$ cat config.mk
export PLATFORM = ihp-sg13g2
export DESIGN_NAME = mult_reconstructor
export DESIGN_NICKNAME = d
export VERILOG_FILES = /design/src/rtl/mult_reconstructor.sv
export SDC_FILE = /design/constraint.sdc
export NUM_CORES = 1
export LEC_CHECK = 0
export BUFFER_PORTS_ARGS = -buffer_cell sg13g2_buf_2
export CORE_MARGIN = 17
export CORE_UTILIZATION = 35
export CTS_CLUSTER_SIZE = 4
export DETAILED_ROUTE_END_ITERATION = 8
export HOLD_SLACK_MARGIN = 0.15
export PLACE_DENSITY = 0.62
export SETUP_SLACK_MARGIN = 0.4
export SLEW_MARGIN = 10
export SYNTH_ARGS = -nofsm -noshare
export SYNTH_HDL_FRONTEND = slang
export SYNTH_SLANG_ARGS = --single-unit
$ cat constraint.sdc
create_clock -name CLK -period 4 [get_ports CLK]
set_input_delay 0.8 -clock CLK [delete_from_list [all_inputs] [get_ports CLK]]
set_output_delay 0.8 -clock CLK [all_outputs]
set_load 0.01 [all_outputs]
$ cat src/rtl/mult_reconstructor.sv
// rtl/mult_reconstructor.sv - sequential signed multiply-accumulate rebuilding Num = Coc*Den + Res
module mult_reconstructor #(
  parameter int tamanyo = 32
) (
  input  logic                   CLK,
  input  logic                   RSTa,
  input  logic                   Start,
  input  logic [tamanyo-1:0]     Coc,
  input  logic [tamanyo-1:0]     Den,
  input  logic [tamanyo-1:0]     Res,
  output logic                   Ready,
  output logic [tamanyo-1:0]     Num,
  output logic [2*tamanyo-1:0]   Prod,
  output logic                   Overflow,
  output logic                   Done
);

  localparam int W2 = 2 * tamanyo;
  localparam int CW = (tamanyo > 2) ? $clog2(tamanyo) : 1;

  typedef enum logic [1:0] {IDLE, MULT, FIX} state_t;

  state_t             state, state_n;
  logic               s_c, s_d;
  logic [tamanyo-1:0] res_r;
  logic [tamanyo-1:0] mplier;
  logic [W2-1:0]      mcand;
  logic [W2-1:0]      acc;
  logic [CW-1:0]      cnt;

  logic [tamanyo-1:0] mag_c, mag_d;
  logic [W2-1:0]      prod_n;
  logic               ovf_n;

  // Magnitudes as unsigned; the most negative value maps onto 2^(n-1) without saturating.
  assign mag_c = Coc[tamanyo-1] ? (~Coc + 1'b1) : Coc;
  assign mag_d = Den[tamanyo-1] ? (~Den + 1'b1) : Den;

  assign prod_n = ((s_c ^ s_d) ? (~acc + 1'b1) : acc)
                + {{tamanyo{res_r[tamanyo-1]}}, res_r};
  assign ovf_n  = !((&prod_n[W2-1:tamanyo-1]) || !(|prod_n[W2-1:tamanyo-1]));

  assign Ready = (state == IDLE);

  always_ff @(posedge CLK) begin
    if (RSTa) state <= IDLE;
    else      state <= state_n;
  end

  always_comb begin
    state_n = state;
    case (state)
      IDLE:    if (Start) state_n = MULT;
      MULT:    if (cnt == CW'(tamanyo - 1)) state_n = FIX;
      FIX:     state_n = IDLE;
      default: state_n = IDLE;
    endcase
  end

  always_ff @(posedge CLK) begin
    if (RSTa) begin
      s_c      <= 1'b0;
      s_d      <= 1'b0;
      res_r    <= '0;
      mplier   <= '0;
      mcand    <= '0;
      acc      <= '0;
      cnt      <= '0;
      Num      <= '0;
      Prod     <= '0;
      Overflow <= 1'b0;
      Done     <= 1'b0;
    end else begin
      Done <= 1'b0;
      case (state)
        IDLE: begin
          if (Start) begin
            s_c    <= Coc[tamanyo-1];
            s_d    <= Den[tamanyo-1];
            res_r  <= Res;
            mplier <= mag_c;
            mcand  <= {{tamanyo{1'b0}}, mag_d};
            acc    <= '0;
            cnt    <= '0;
          end
        end
        MULT: begin
          // Multiplicand is pre-shifted each step, equivalent to adding mag_d << cnt.
          if (mplier[0]) acc <= acc + mcand;
          mcand  <= mcand << 1;
          mplier <= mplier >> 1;
          cnt    <= cnt + 1'b1;
        end
        FIX: begin
          Prod     <= prod_n;
          Num      <= prod_n[tamanyo-1:0];
          Overflow <= ovf_n;
          Done     <= 1'b1;
        end
        default: ;
      endcase
    end
  end

endmodule

Word level (Yosys, flattened, before mapping) --
Index checks and enable logic that the tools add are counted.
Word-level totals: register bits 299, bits in latches 0, memory bits (writable) 0, memory bits (read-only) 0, bits of input ports 99, output and inout bits 99, word-level logic and storage cells 55, memories 0
Operators by class: $add $sub $neg 6, $mul 0, div/mod/pow operators 0, order comparisons 0, equality and inequality tests 6, shift-type cells 0, muxes and demuxes 16, bitwise gates (word level) 4, reduce and logical (&&, ||, !) cells 11
Operator list (number):
- $mux 64 | 4
- $pmux 64 s2 | 2
- $add 64x64->64 | 2
- $mux 32 | 3
- $add 32x1->32 const B | 2
- $add 64x1->64 const B | 1
- $not 32->32 | 2
- $not 64->64 | 1
- $pmux 32 s2 | 1
- $reduce_and 33->1 | 1
- $reduce_or 33->1 | 1
- $pmux 5 s2 | 1
- $ne 2x2->1 const B | 3
- $reduce_and 2->1 | 3
- $add 5x1->5 const B | 1
- $eq 5x5->1 const B | 1
- $mux 5 | 1
- $mux 2 | 2
- $pmux 2 s2 | 1
- $reduce_and 3->1 | 1
- $eq 2x1->1 const B | 1
- $eq 2x2->1 const B | 1
- $logic_not 1->1 | 2
- $logic_not 2->1 | 1
- other kinds (4) | 4

Logic depth before layout (Yosys ltp) --
Gate-level depths: netlist of run 1.
word-level depth 8, depth in mapped cells 26, depth with buffers taken out 19

Worst setup path before layout of run 1 --
Ideal clock, no wire load.
path type input to register, start point input port Coc[0], end point register mplier[30], setup time 0.119 ns, arrival time 3.322 ns, required time 3.881 ns, setup slack 0.559 ns, cell stages on the path 23, buffers on the path 4, path through nor4_1 > nand3b_1 > buf_1 > or3_1 > buf_1 > or3_1 > buf_1 > or3_1 > buf_1 > nor3_1 > nand2b_1 > nor3_1 > nand2b_1 > nor3_1 > nand2b_1 > nor3_1 > nand2b_1 > nor3_1 > nor2b_1 > nor2b_1 > xnor2_1 > a21oi_1 > a21o_1
On the way: word-level cells in the longest chain between the ends 5
Ends and longest elaborated chain:
- from (decl) | RTL line 8 | input logic [tamanyo-1:0] Coc,
- $not 32->32 | RTL line 36 | assign mag_c = Coc[tamanyo-1] ? (~Coc + 1'b1) : Coc;
- $add 32x1->32 | RTL line 36
- $mux 32 | RTL line 36
- $mux 32 | RTL line 77 | if (Start) begin
- $pmux 32 s2 | RTL line 75 | case (state)
- to (signal assigned) | RTL line 81 | mplier <= mag_c;
- to (signal assigned) | RTL line 91 | mplier <= mplier >> 1;
- to (decl) | RTL line 26 | logic [tamanyo-1:0] mplier;
No other way between the ends. The select of a mux whose other input is x is not followed. A chain may end at the register's enable or synchronous reset.

Worst setup path after layout of run 1 --
start point register acc[0], end point register Overflow
On the way: word-level cells in the longest chain between the ends 8, elaborated cells on any way between the ends 9, classes of those cells add/sub: 2; mux: 1; bitwise: 1; reduce/logical: 5
Ends and longest elaborated chain:
- from (decl) | RTL line 28 | logic [W2-1:0] acc;
- from (signal assigned) | RTL line 89 | if (mplier[0]) acc <= acc + mcand;
- $not 64->64 | RTL line 39 | assign prod_n = ((s_c ^ s_d) ? (~acc + 1'b1) : acc)
- $add 64x1->64 | RTL line 39
- $mux 64 * | RTL line 39
- $add 64x64->64 * | RTL line 40 | + {{tamanyo{res_r[tamanyo-1]}}, res_r};
- $reduce_or 33->1 | RTL line 41 | assign ovf_n = !((&prod_n[W2-1:tamanyo-1]) || !(|prod_n[W2-1:tamanyo-1]));
- $logic_not 1->1 | RTL line 41
- $logic_or 1x1->1 * | RTL line 41
- $logic_not 1->1 * | RTL line 41
- to (signal assigned) | RTL line 97 | Overflow <= ovf_n;
- to (decl) | RTL line 14 | output logic Overflow,
Mark *: on every way between the ends. The rest lies on a longest branch, timed or not.

==> results of run 1 <==
[where the power goes]
| group | internal, mW | switching [mW] |
|---|---|---|
| registers | 3.74 | 0.0741 |
| logic | 0.501 | 0.755 |
| clock network | 3.50 | 1.25 |
| total | 7.74 | 2.08 |
[registers in the layout, summed over array words and instances (netlist names), 2 cells and up]
signal  cells
mcand      64
Num        31
mplier     32
state       2
acc        64
res_r      32
cnt         5
Prod       33
[final cells by class]
| cell class | count | area [sq um] |
|---|---|---|
| clock buffer | 97 | 4400 |
| clock inverter | 1 | 5.44 |
| fill | 7915 | 71300 |
| inverter | 168 | 918 |
| multi-input combinational | 2630 | 26800 |
| sequential | 267 | 13100 |
| tie | 267 | 1940 |
| timing repair buffer | 742 | 6020 |
[routing by layer]
layer,global-route usage,part of all wire,vias up
Metal2,0.197,0.47,11500
Metal1,-,-,13200
Metal3,0.162,0.49,614
Metal4,0.00284,0.036,12
Metal5,0.00102,0.0043,-
[logic make-up (layout without fill, tap and decap cells)]
logic type | after synthesis | count (layout)
DFF | 267 | 267
buffers and inverters | 633 | 1008
and+or+nand+nor | 1332 | 1332
muxes | 33 | 33
xor gates and xnor gates | 294 | 294
other | 1 | 267
AOI/OAI and AO/OA | 971 | 971
[per-stage QoR]
stage	utilization	setup slack [ns]	std cells	TNS, ns
after detailed placement	0.374	0.0488	3872	0
final	0.427	0.245	4172	0
after global routing	0.427	-0.00758	4172	-0.00758
after CTS	0.418	0.396	4082	0
after floorplan	-	0.559	3797	0
after global placement	0.374	0.116	3872	0
[worst register-to-register path, stage delays in order, from the launching register on]
cell and delay (ns):
dfrbpq_2 0.19, or4_1 0.28, buf_1 0.10, buf_1 0.09
nor4_2 0.15, buf_2 0.14, nor4_2 0.04, nor4_2 0.16
nand3b_1 0.15, buf_1 0.11, buf_1 0.07, nor2b_1 0.09
a21oi_2 0.07, nand4_1 0.07, buf_2 0.09, buf_2 0.08
a21oi_2 0.09, a21o_2 0.18, o21ai_1 0.14, a221oi_1 0.11
buf_2 0.12, a22oi_1 0.11, nand4_1 0.18, a21oi_2 0.17
mux2_1 0.20, xor2_1 0.15, and4_1 0.22, a221oi_1 0.08
[worst max path at each step]
stage | from | to
CTS | s_c | Overflow
floorplan | Coc[0] | mplier[30]
finish | acc[0] | Overflow
global placement | s_d | Overflow
global route | acc[8] | Num[27]
detailed placement | Den[0] | mcand[30]
[cells in the final DEF, fill, tap and decap left out, types with 97 or more instances in the layout]
cell / instances
nand2_1: 344
a21o_1: 116
a22oi_1: 109
dfrbpq_1: 253
nor2_1: 292
inv_1: 167
buf_1: 476
tiehi: 267
nor3_1: 110
o21ai_1: 319
buf_2: 250
buf_16: 97
xnor2_1: 202
a21oi_1: 350
[repair_timing]
| item | 4_1_cts | 5_1_grt |
|---|---|---|
| endpoints found under the setup margin | 12 | 31 |
| setup buffers | 112 | 90 |
| resized for setup | 44 | 105 |
| pin swaps | 53 | 88 |
==> results_dict.tcl, run 1 <==
set metrics [dict create \
    reg2reg_slack_ns 0.25 \
    crit_arrival_ns 3.95 \
    crit_family "simple AND/OR/NAND/NOR gates" \
    die_x_um 389 \
    ant_nets 0 \
    min_period_ns 3.75 \
    ys_warn_count 1 \
    tritoncts "built" \
    worst_path_max_delay_cell "or4_1" \
    p_leak_nw 4710 \
    syn_area_sq_um 44000 \
    finalSetupViolations 0 \
    rows 93 \
    critPathRequiredTime_ns 4.20 \
    synth_mux_area_frac 0.0136 \
    hp-class "register to register" \
    hpwl_um 83300 \
    drive_above_1_share 0.115 \
    area_growth_pct 20.9 \
    cts-htree-levels 4 \
    io_pins 198 \
    rr_endpoint "Overflow" \
    antenna_found_initial 0 \
    synth_cells 3531 \
    hold_viol_final 0 \
    clockBufferDepth 3 \
    die-height_um 389 \
    grt_usage 0.0899 \
    synthXorXnorAreaFrac 0.0969 \
    finalInstanceArea_sq_um 53200 \
    ys_seq_elements 267 \
    min_path_cells 2 \
    path_buf_inv 8 \
    fin_crit_sh 0.939 \
    dpl_cell_area_sq_um 46600 \
    synth_compound_area_frac 0.221 \
    drc 0 \
    fin_skew_ns 0.0126 \
    synth_top_area_share 0.297 \
    power_density_nw_per_um2 185 \
    startpoint_type "register" \
    path_class "register to register" \
    root_buffer "buf_16" \
    synth_comb_area_leader "simple AND/OR/NAND/NOR gates" \
    clk_latency_ns 0.33 \
    metal2_length_um 49700 \
    ir_drop_uv 12200 \
    synthDistinctLibCells 38 \
    yosysTopAreaCell "dfrbpq_1" \
    wl_metal3_um 52300 \
    yosys.area_share.simple 0.266 \
    dr.pass1.iters 5 \
    routed_wl_um 106000 \
    ys.flop_type "dfrbpq_1" \
    violations "fanout limit" \
    totalPowerFinal_mw 9.82 \
    wl_metal4_um 3820 \
    hold-path-endpoint "mplier[28]" \
    place_congestion 0.553 \
    drv_fanout 1 \
    nNetsFinal 4259 \
    holdBufCountCts 0 \
    worst-path-stages 27 \
    well_tap_count 0 \
    hold_ws_ns 0.292 \
    clock-sinks 267 \
    antenna_cells 0 \
    ff2ff_path_depth 27 \
    rsz0062_at_grt "yes" \
    synth_area_per_cell_sq_um 12.5 \
    vias 25300 \
    max_stage_delay_ns 0.28 \
    synth_area_leaders "dfrbpq_1, a21oi_1, xnor2_1" \
    drv_cap 0 \
    start_util 0.354 \
    grt_pass1_vias 24900 \
    final-max-slew-violation-count 0 \
    ys_seq_area_frac 0.297 \
    status "complete, but fails checks" \
    grt_max_degree 17 \
    crit_path_end_kind "register" \
    overflow 0 \
    cts_buffers 84 \
    timing.rr.start "acc[0]" \
    clk_pin_slew_ns 0.02 \
    critical_path_peak_fanout 4 \
    synth.most_common_cell "buf_1" \
    drtIter0Drc 1425 \
    synth_common_cells "buf_1, a21oi_1, nand2_1, o21ai_1, nor2_1" \
    slew_headroom 0.762 \
    port_buffers 197 \
    max_freq_ghz 0.266 \
    hold_start "mplier[28]" \
    grt_pass1_wl_um 163000 \
    worst-slew-pin-transition_ns 0.597 \
    die_area_sq_um 151000 \
    viasPerCell 6.05 \
    wl_per_cell_um 25.5 \
    coreArea_sq_um 125000 \
]
Note: power is estimated with default switching activity, not from simulation.
==> run 2: changes to the inputs <==
CAP_MARGIN = 20   (was default)
SETUP_SLACK_MARGIN = default   (was 0.4)
==> run 2 against run 1 <==
  * The flow still finishes with violations (fanout limit)
  * Sequential share of layout area is 0.88 points higher
  * Critical endpoint unchanged
  * Core utilization is 1.6 points lower
  * Count of clock-buffer cells in the layout stayed put
  * Via count is 3.5% lower
  * Highest routed layer unchanged
  * Cell area is 3.6% lower
  * Die area stayed put
  * Clock skew is 0.0051 ns higher
  * Sequential cell count stayed put
  * Total power is 1.1% lower
  * Global-route usage is 0.18 points lower
  * Critical path depth is 5 lower
==> results_dict.tcl, run 2 (synthesis gave the netlist of run 1 again) <==
set metrics [dict create \
    final-max-slew-violation-count 0 \
    clk_latency_ns 0.33 \
    worst_path_max_delay_cell "a221oi_1" \
    overflow 0 \
    place_congestion 0.553 \
    tritoncts "built" \
    finalSetupViolations 0 \
    root_buffer "buf_16" \
    power.share.clock 0.489 \
    io_pins 198 \
    fin_crit_sh 0.979 \
    worst-slew-pin-transition_ns 0.556 \
    path_class "register to register" \
    placed_cells 3872 \
    dpl_cell_area_sq_um 46600 \
    holdBufCountCts 0 \
    clockBufferDepth 3 \
    finalSetupTns_ns 0 \
    port_buffers 197 \
    vias 24400 \
    top_regs "acc x64, mcand x64, Prod x33" \
    critical_path_peak_fanout 8 \
    wl_metal3_um 52000 \
    grt_max_degree 17 \
    cts-htree-levels 4 \
    slew_headroom 0.778 \
    totalPowerFinal_mw 9.72 \
    ir_drop_uv 11700 \
    crit_arrival_ns 4.12 \
    coreArea_sq_um 125000 \
    p_sw_frac 0.209 \
    min_period_ns 3.92 \
    drtIter0Drc 1293 \
    critPathRequiredTime_ns 4.20 \
    drc 0 \
    wl_per_cell_um 25.8 \
    antenna_cells 0 \
    well_tap_count 0 \
    cts_buffers 84 \
    drive_above_1_share 0.0884 \
    sequentialPowerShare 0.392 \
    finalInstanceArea_sq_um 51300 \
    violations "fanout limit" \
    final_cell_mix "a21oi_1, nand2_1, buf_1" \
    max_stage_delay_ns 0.25 \
    startpoint_type "register" \
    power_density_nw_per_um2 189 \
    drv_cap 0 \
    area_growth_pct 16.5 \
    die_x_um 389 \
    metal2_length_um 48300 \
    power_frac_comb 0.119 \
    p_int_mw 7.68 \
    drv_fanout 1 \
    hpwl_um 83300 \
    routed_wl_um 103000 \
    rows 93 \
    grt_usage 0.0881 \
    status "complete, but fails checks" \
    antenna_found_initial 0 \
    layout.cells.most_common "a21oi_1" \
    p_leak_nw 4810 \
    grt_pass1_vias 24400 \
    rsz0062_at_grt "yes" \
    ant_nets 0 \
    clk_pin_slew_ns 0.02 \
    hp-class "register to register" \
    die-height_um 389 \
    cpMostUsedCell "o21ai_1" \
    hold_viol_final 0 \
    fin_skew_ns 0.0177 \
    grt_pass1_wl_um 159000 \
    die_area_sq_um 151000 \
    wl_metal4_um 2660 \
    setup_ws_ns 0.0831 \
    p_sw_mw 2.03 \
    max_freq_ghz 0.255 \
    nFillCells 8022 \
    final_cells 3993 \
    viasPerCell 6.10 \
    nNetsFinal 4080 \
    clock-sinks 267 \
    dr.pass1.iters 4 \
    crit_chain "xnor2_1, buf_2, buf_1, buf_2, nand2_1, o21ai_1, nor3_1, nand3b_1, or4_1, a21o_1, nand4_1, a21oi_2, a21o_2, o21ai_1, a221oi_1, o21ai_1, nand4_1, a21oi_2, mux2_1, xnor2_1, nor4_1, a221oi_1" \
    start_util 0.354 \
    place_ws_ns 0.0488 \
    crit_path_end_kind "register" \
]
==> run 2: changes by cell type in the layout (fill, tap and decap cells not counted), sizes merged <==
cell	delta
buf	-179
==> run 2: final cells by class <==
| class | count | area, sq um | area share |
|---|---|---|---|
| Sequential cell | 267 | 13100 | 0.255 |
| Clock inverter | 1 | 5.44 | 0.000106 |
| Inverter | 168 | 914 | 0.0178 |
| Clock buffer | 97 | 4400 | 0.0858 |
| Tie cell | 267 | 1940 | 0.0378 |
| Multi-Input combinational cell | 2630 | 26400 | 0.515 |
| Timing Repair Buffer | 563 | 4550 | 0.0887 |
==> run 2: worst paths after layout <==
kind         startpoint          to  slack [ns]  cells past startpoint
max                 s_c    Overflow        0.08                     22
min          mplier[28]  mplier[28]        0.29                      2
max reg2reg         s_c    Overflow        0.08                     22
min reg2reg  mplier[28]  mplier[28]        0.29                      2
==> run 2: layer usage <==
layer   share of wire  global-route usage
Metal4          0.026            0.000640
Metal5         0.0022            0.000589
Metal3           0.50               0.161
Metal2           0.47               0.192
==> run 2: per-stage QoR <==
step	utilization	hold WS (ns)
floorplan	-	0.263
global placement	0.374	0.286
detailed placement	0.374	0.291
CTS	0.410	0.298
global route	0.412	0.312
finish	0.412	0.292
==> run 2: timing repair <==
item	4_1_cts	5_1_grt
resized for setup	0	16
setup buffers	0	23
endpoints found under the setup margin	0	12
==> run 2: power groups by stage <==
| stage | registers [mW] | clock network, mW | logic, mW |
|---|---|---|---|
| after global routing | 3.82 | 4.95 | 1.28 |
| after detailed placement | 3.84 | 0 | 1.12 |
| final | 3.81 | 4.75 | 1.15 |
| after CTS | 3.81 | 4.81 | 1.13 |
| after floorplan | 3.77 | 0 | 0.902 |
| after global placement | 3.83 | 0 | 1.11 |
==> run 2: critical path: cells and delay by family (launching register included) <==
| kind | cells | cell delay (ns) |
|---|---|---|
| AO/OA/AOI/OAI | 9 | 1.45 |
| XOR/XNOR | 2 | 0.33 |
| buffers and inverters | 3 | 0.53 |
| flip-flops | 1 | 0.20 |
| multiplexers | 1 | 0.20 |
| AND/OR/NAND/NOR | 7 | 1.07 |
==> run 3: changes to the inputs <==
PLACE_DENSITY = 0.55   (was 0.62)
SLEW_MARGIN = default   (was 10)
==> run 3 against run 2 <==
  * Critical path depth increased by 1
  * Largest cell class unchanged
  * The run still ends with fanout limit unresolved
  * Sequential cell count unchanged
  * Critical endpoint unchanged
  * Global-route usage increased by 0.39 points
  * Cell count increased by 1.6%
  * First-iteration DRC count decreased by 6.3%
==> results_dict.tcl, run 3 (synthesis gave the netlist of run 1 again) <==
set metrics [dict create \
    power.share.clock 0.486 \
    place_ws_ns 0.0109 \
    max_freq_ghz 0.262 \
    p_int_mw 7.71 \
    power_frac_comb 0.124 \
    critical_path_peak_fanout 7 \
    reg2reg_slack_ns 0.18 \
    hp-class "register to register" \
    hold_ws_ns 0.293 \
    final_cell_mix "buf_1, a21oi_1, nand2_1" \
    well_tap_count 0 \
    overflow 0 \
    worst-slew-pin-transition_ns 0.648 \
    routed_wl_um 108000 \
    max_stage_delay_ns 0.26 \
    wl_per_cell_um 26.6 \
    antenna_found_initial 0 \
    io_pins 198 \
    p_sw_frac 0.211 \
    sequentialPowerShare 0.390 \
    ant_nets 0 \
    cts_buffers 84 \
    status "complete, but fails checks" \
    fin_crit_sh 0.956 \
    antenna_cells 0 \
    die-height_um 389 \
    clockBufferDepth 3 \
    grt_pass1_vias 24800 \
    grt_usage 0.0920 \
    cts-htree-levels 4 \
    drive_above_1_share 0.0922 \
    grt_max_degree 17 \
    die_x_um 389 \
    rows 93 \
    slew_headroom 0.742 \
    crit_family "simple AND/OR/NAND/NOR gates" \
    grt_pass1_wl_um 165000 \
    drv_fanout 1 \
    clk_pin_slew_ns 0.02 \
    setup_ws_ns 0.177 \
    fin_skew_ns 0.0307 \
    p_leak_nw 4780 \
    ir_drop_uv 3790 \
    min_period_ns 3.82 \
    cpMostUsedCell "buf_2" \
    final-max-slew-violation-count 0 \
    dr.pass1.iters 5 \
    nNetsFinal 4145 \
    drv_cap 0 \
    hpwl_um 88000 \
    layout.cells.most_common "buf_1" \
    worst_path_max_delay_cell "or4_1" \
    path_class "register to register" \
    start_util 0.354 \
    violations "fanout limit" \
    startpoint_type "register" \
    root_buffer "buf_16" \
    port_buffers 197 \
    viasPerCell 6.04 \
    area_growth_pct 17.9 \
    crit_chain "or4_1, buf_2, nor4_2, nor4_1, nor4_1, nand3b_1, or4_1, a21o_1, nand4_1, buf_2, a21oi_2, a21o_2, o21ai_1, a221oi_1, buf_2, o21ai_1, nand4_1, a21oi_2, mux2_1, xnor2_1, buf_2, and4_1, a221oi_1" \
    coreArea_sq_um 125000 \
    holdBufCountCts 0 \
    crit_arrival_ns 4.03 \
    drc 0 \
    path_buf_inv 4 \
    critPathRequiredTime_ns 4.21 \
    p_sw_mw 2.06 \
    place_congestion 0.539 \
    finalSetupViolations 0 \
    tritoncts "built" \
    clk_latency_ns 0.35 \
    hold_viol_final 0 \
    vias 24500 \
    die_area_sq_um 151000 \
    clock-sinks 267 \
    top_regs "acc x64, mcand x64, Prod x33" \
    crit_path_end_kind "register" \
    drtIter0Drc 1211 \
    power_density_nw_per_um2 188 \
]
==> run 3: cell count changes in the layout (fill, tap and decap cells not counted), moves of 2 or more <==
cell    delta
buf_2      +9
buf_4      +2
nor4_2     +3
nor4_1     -3
buf_1     +48
buf_8      +6
==> run 3: stage by stage <==
stage,setup TNS [ns],total power [mW],utilization,instances,area (sq um)
2_1_floorplan,0,4.68,-,3797,46000
3_3_place_gp,0,5.01,0.379,3927,47100
3_5_place_dp,0,5.01,0.379,3927,47100
4_1_cts,0,9.80,0.414,4025,51500
5_1_grt,-0.0262,10.1,0.417,4058,51900
6_report,0,9.78,0.417,4058,51900
==> run 3: power by group through the flow <==
stage          registers, mW  logic (mW)  clock network (mW)
3_5_place_dp            3.84        1.17                   0
2_1_floorplan           3.77       0.902                   0
6_report                3.82        1.21                4.76
3_3_place_gp            3.84        1.17                   0
5_1_grt                 3.83        1.35                4.96
4_1_cts                 3.82        1.17                4.81
==> run 3: path summary, 6_finish.rpt <==
| check | depth (start not counted) | startpoint | endpoint |
|---|---|---|---|
| max | 23 | acc[2] | Overflow |
| min | 2 | mplier[28] | mplier[28] |
| max reg2reg | 23 | acc[2] | Overflow |
| min reg2reg | 2 | mplier[28] | mplier[28] |
==> run 3: final cells by class <==
cell class / instances / area (sq um)
inverters: 168 / 914
clock buffers: 97 / 4400
clock inverters: 1 / 5.44
tie cells: 267 / 1940
repair buffers: 628 / 5150
multi-input cells: 2630 / 26500
flip-flops and latches: 267 / 13100
fillers: 7982 / 72600
==> run 3: timing repair <==
item                       CTS  global route
gates resized for setup      0            16
setup endpoints to repair    0             5
setup buffers                0            34
==> run 3: per-layer routing <==
metal,vias up,global-route usage,wire [um]
Metal5,-,0,6
Metal4,4,0.000223,2650
Metal3,454,0.170,54700
Metal2,11100,0.199,50800
Metal1,12900,-,-
==> run 3: worst min-delay path, stage by stage (launching register included) <==
cell and delay (ns):
dfrbpq_1 0.18, nand2_1 0.04, o21ai_1 0.04
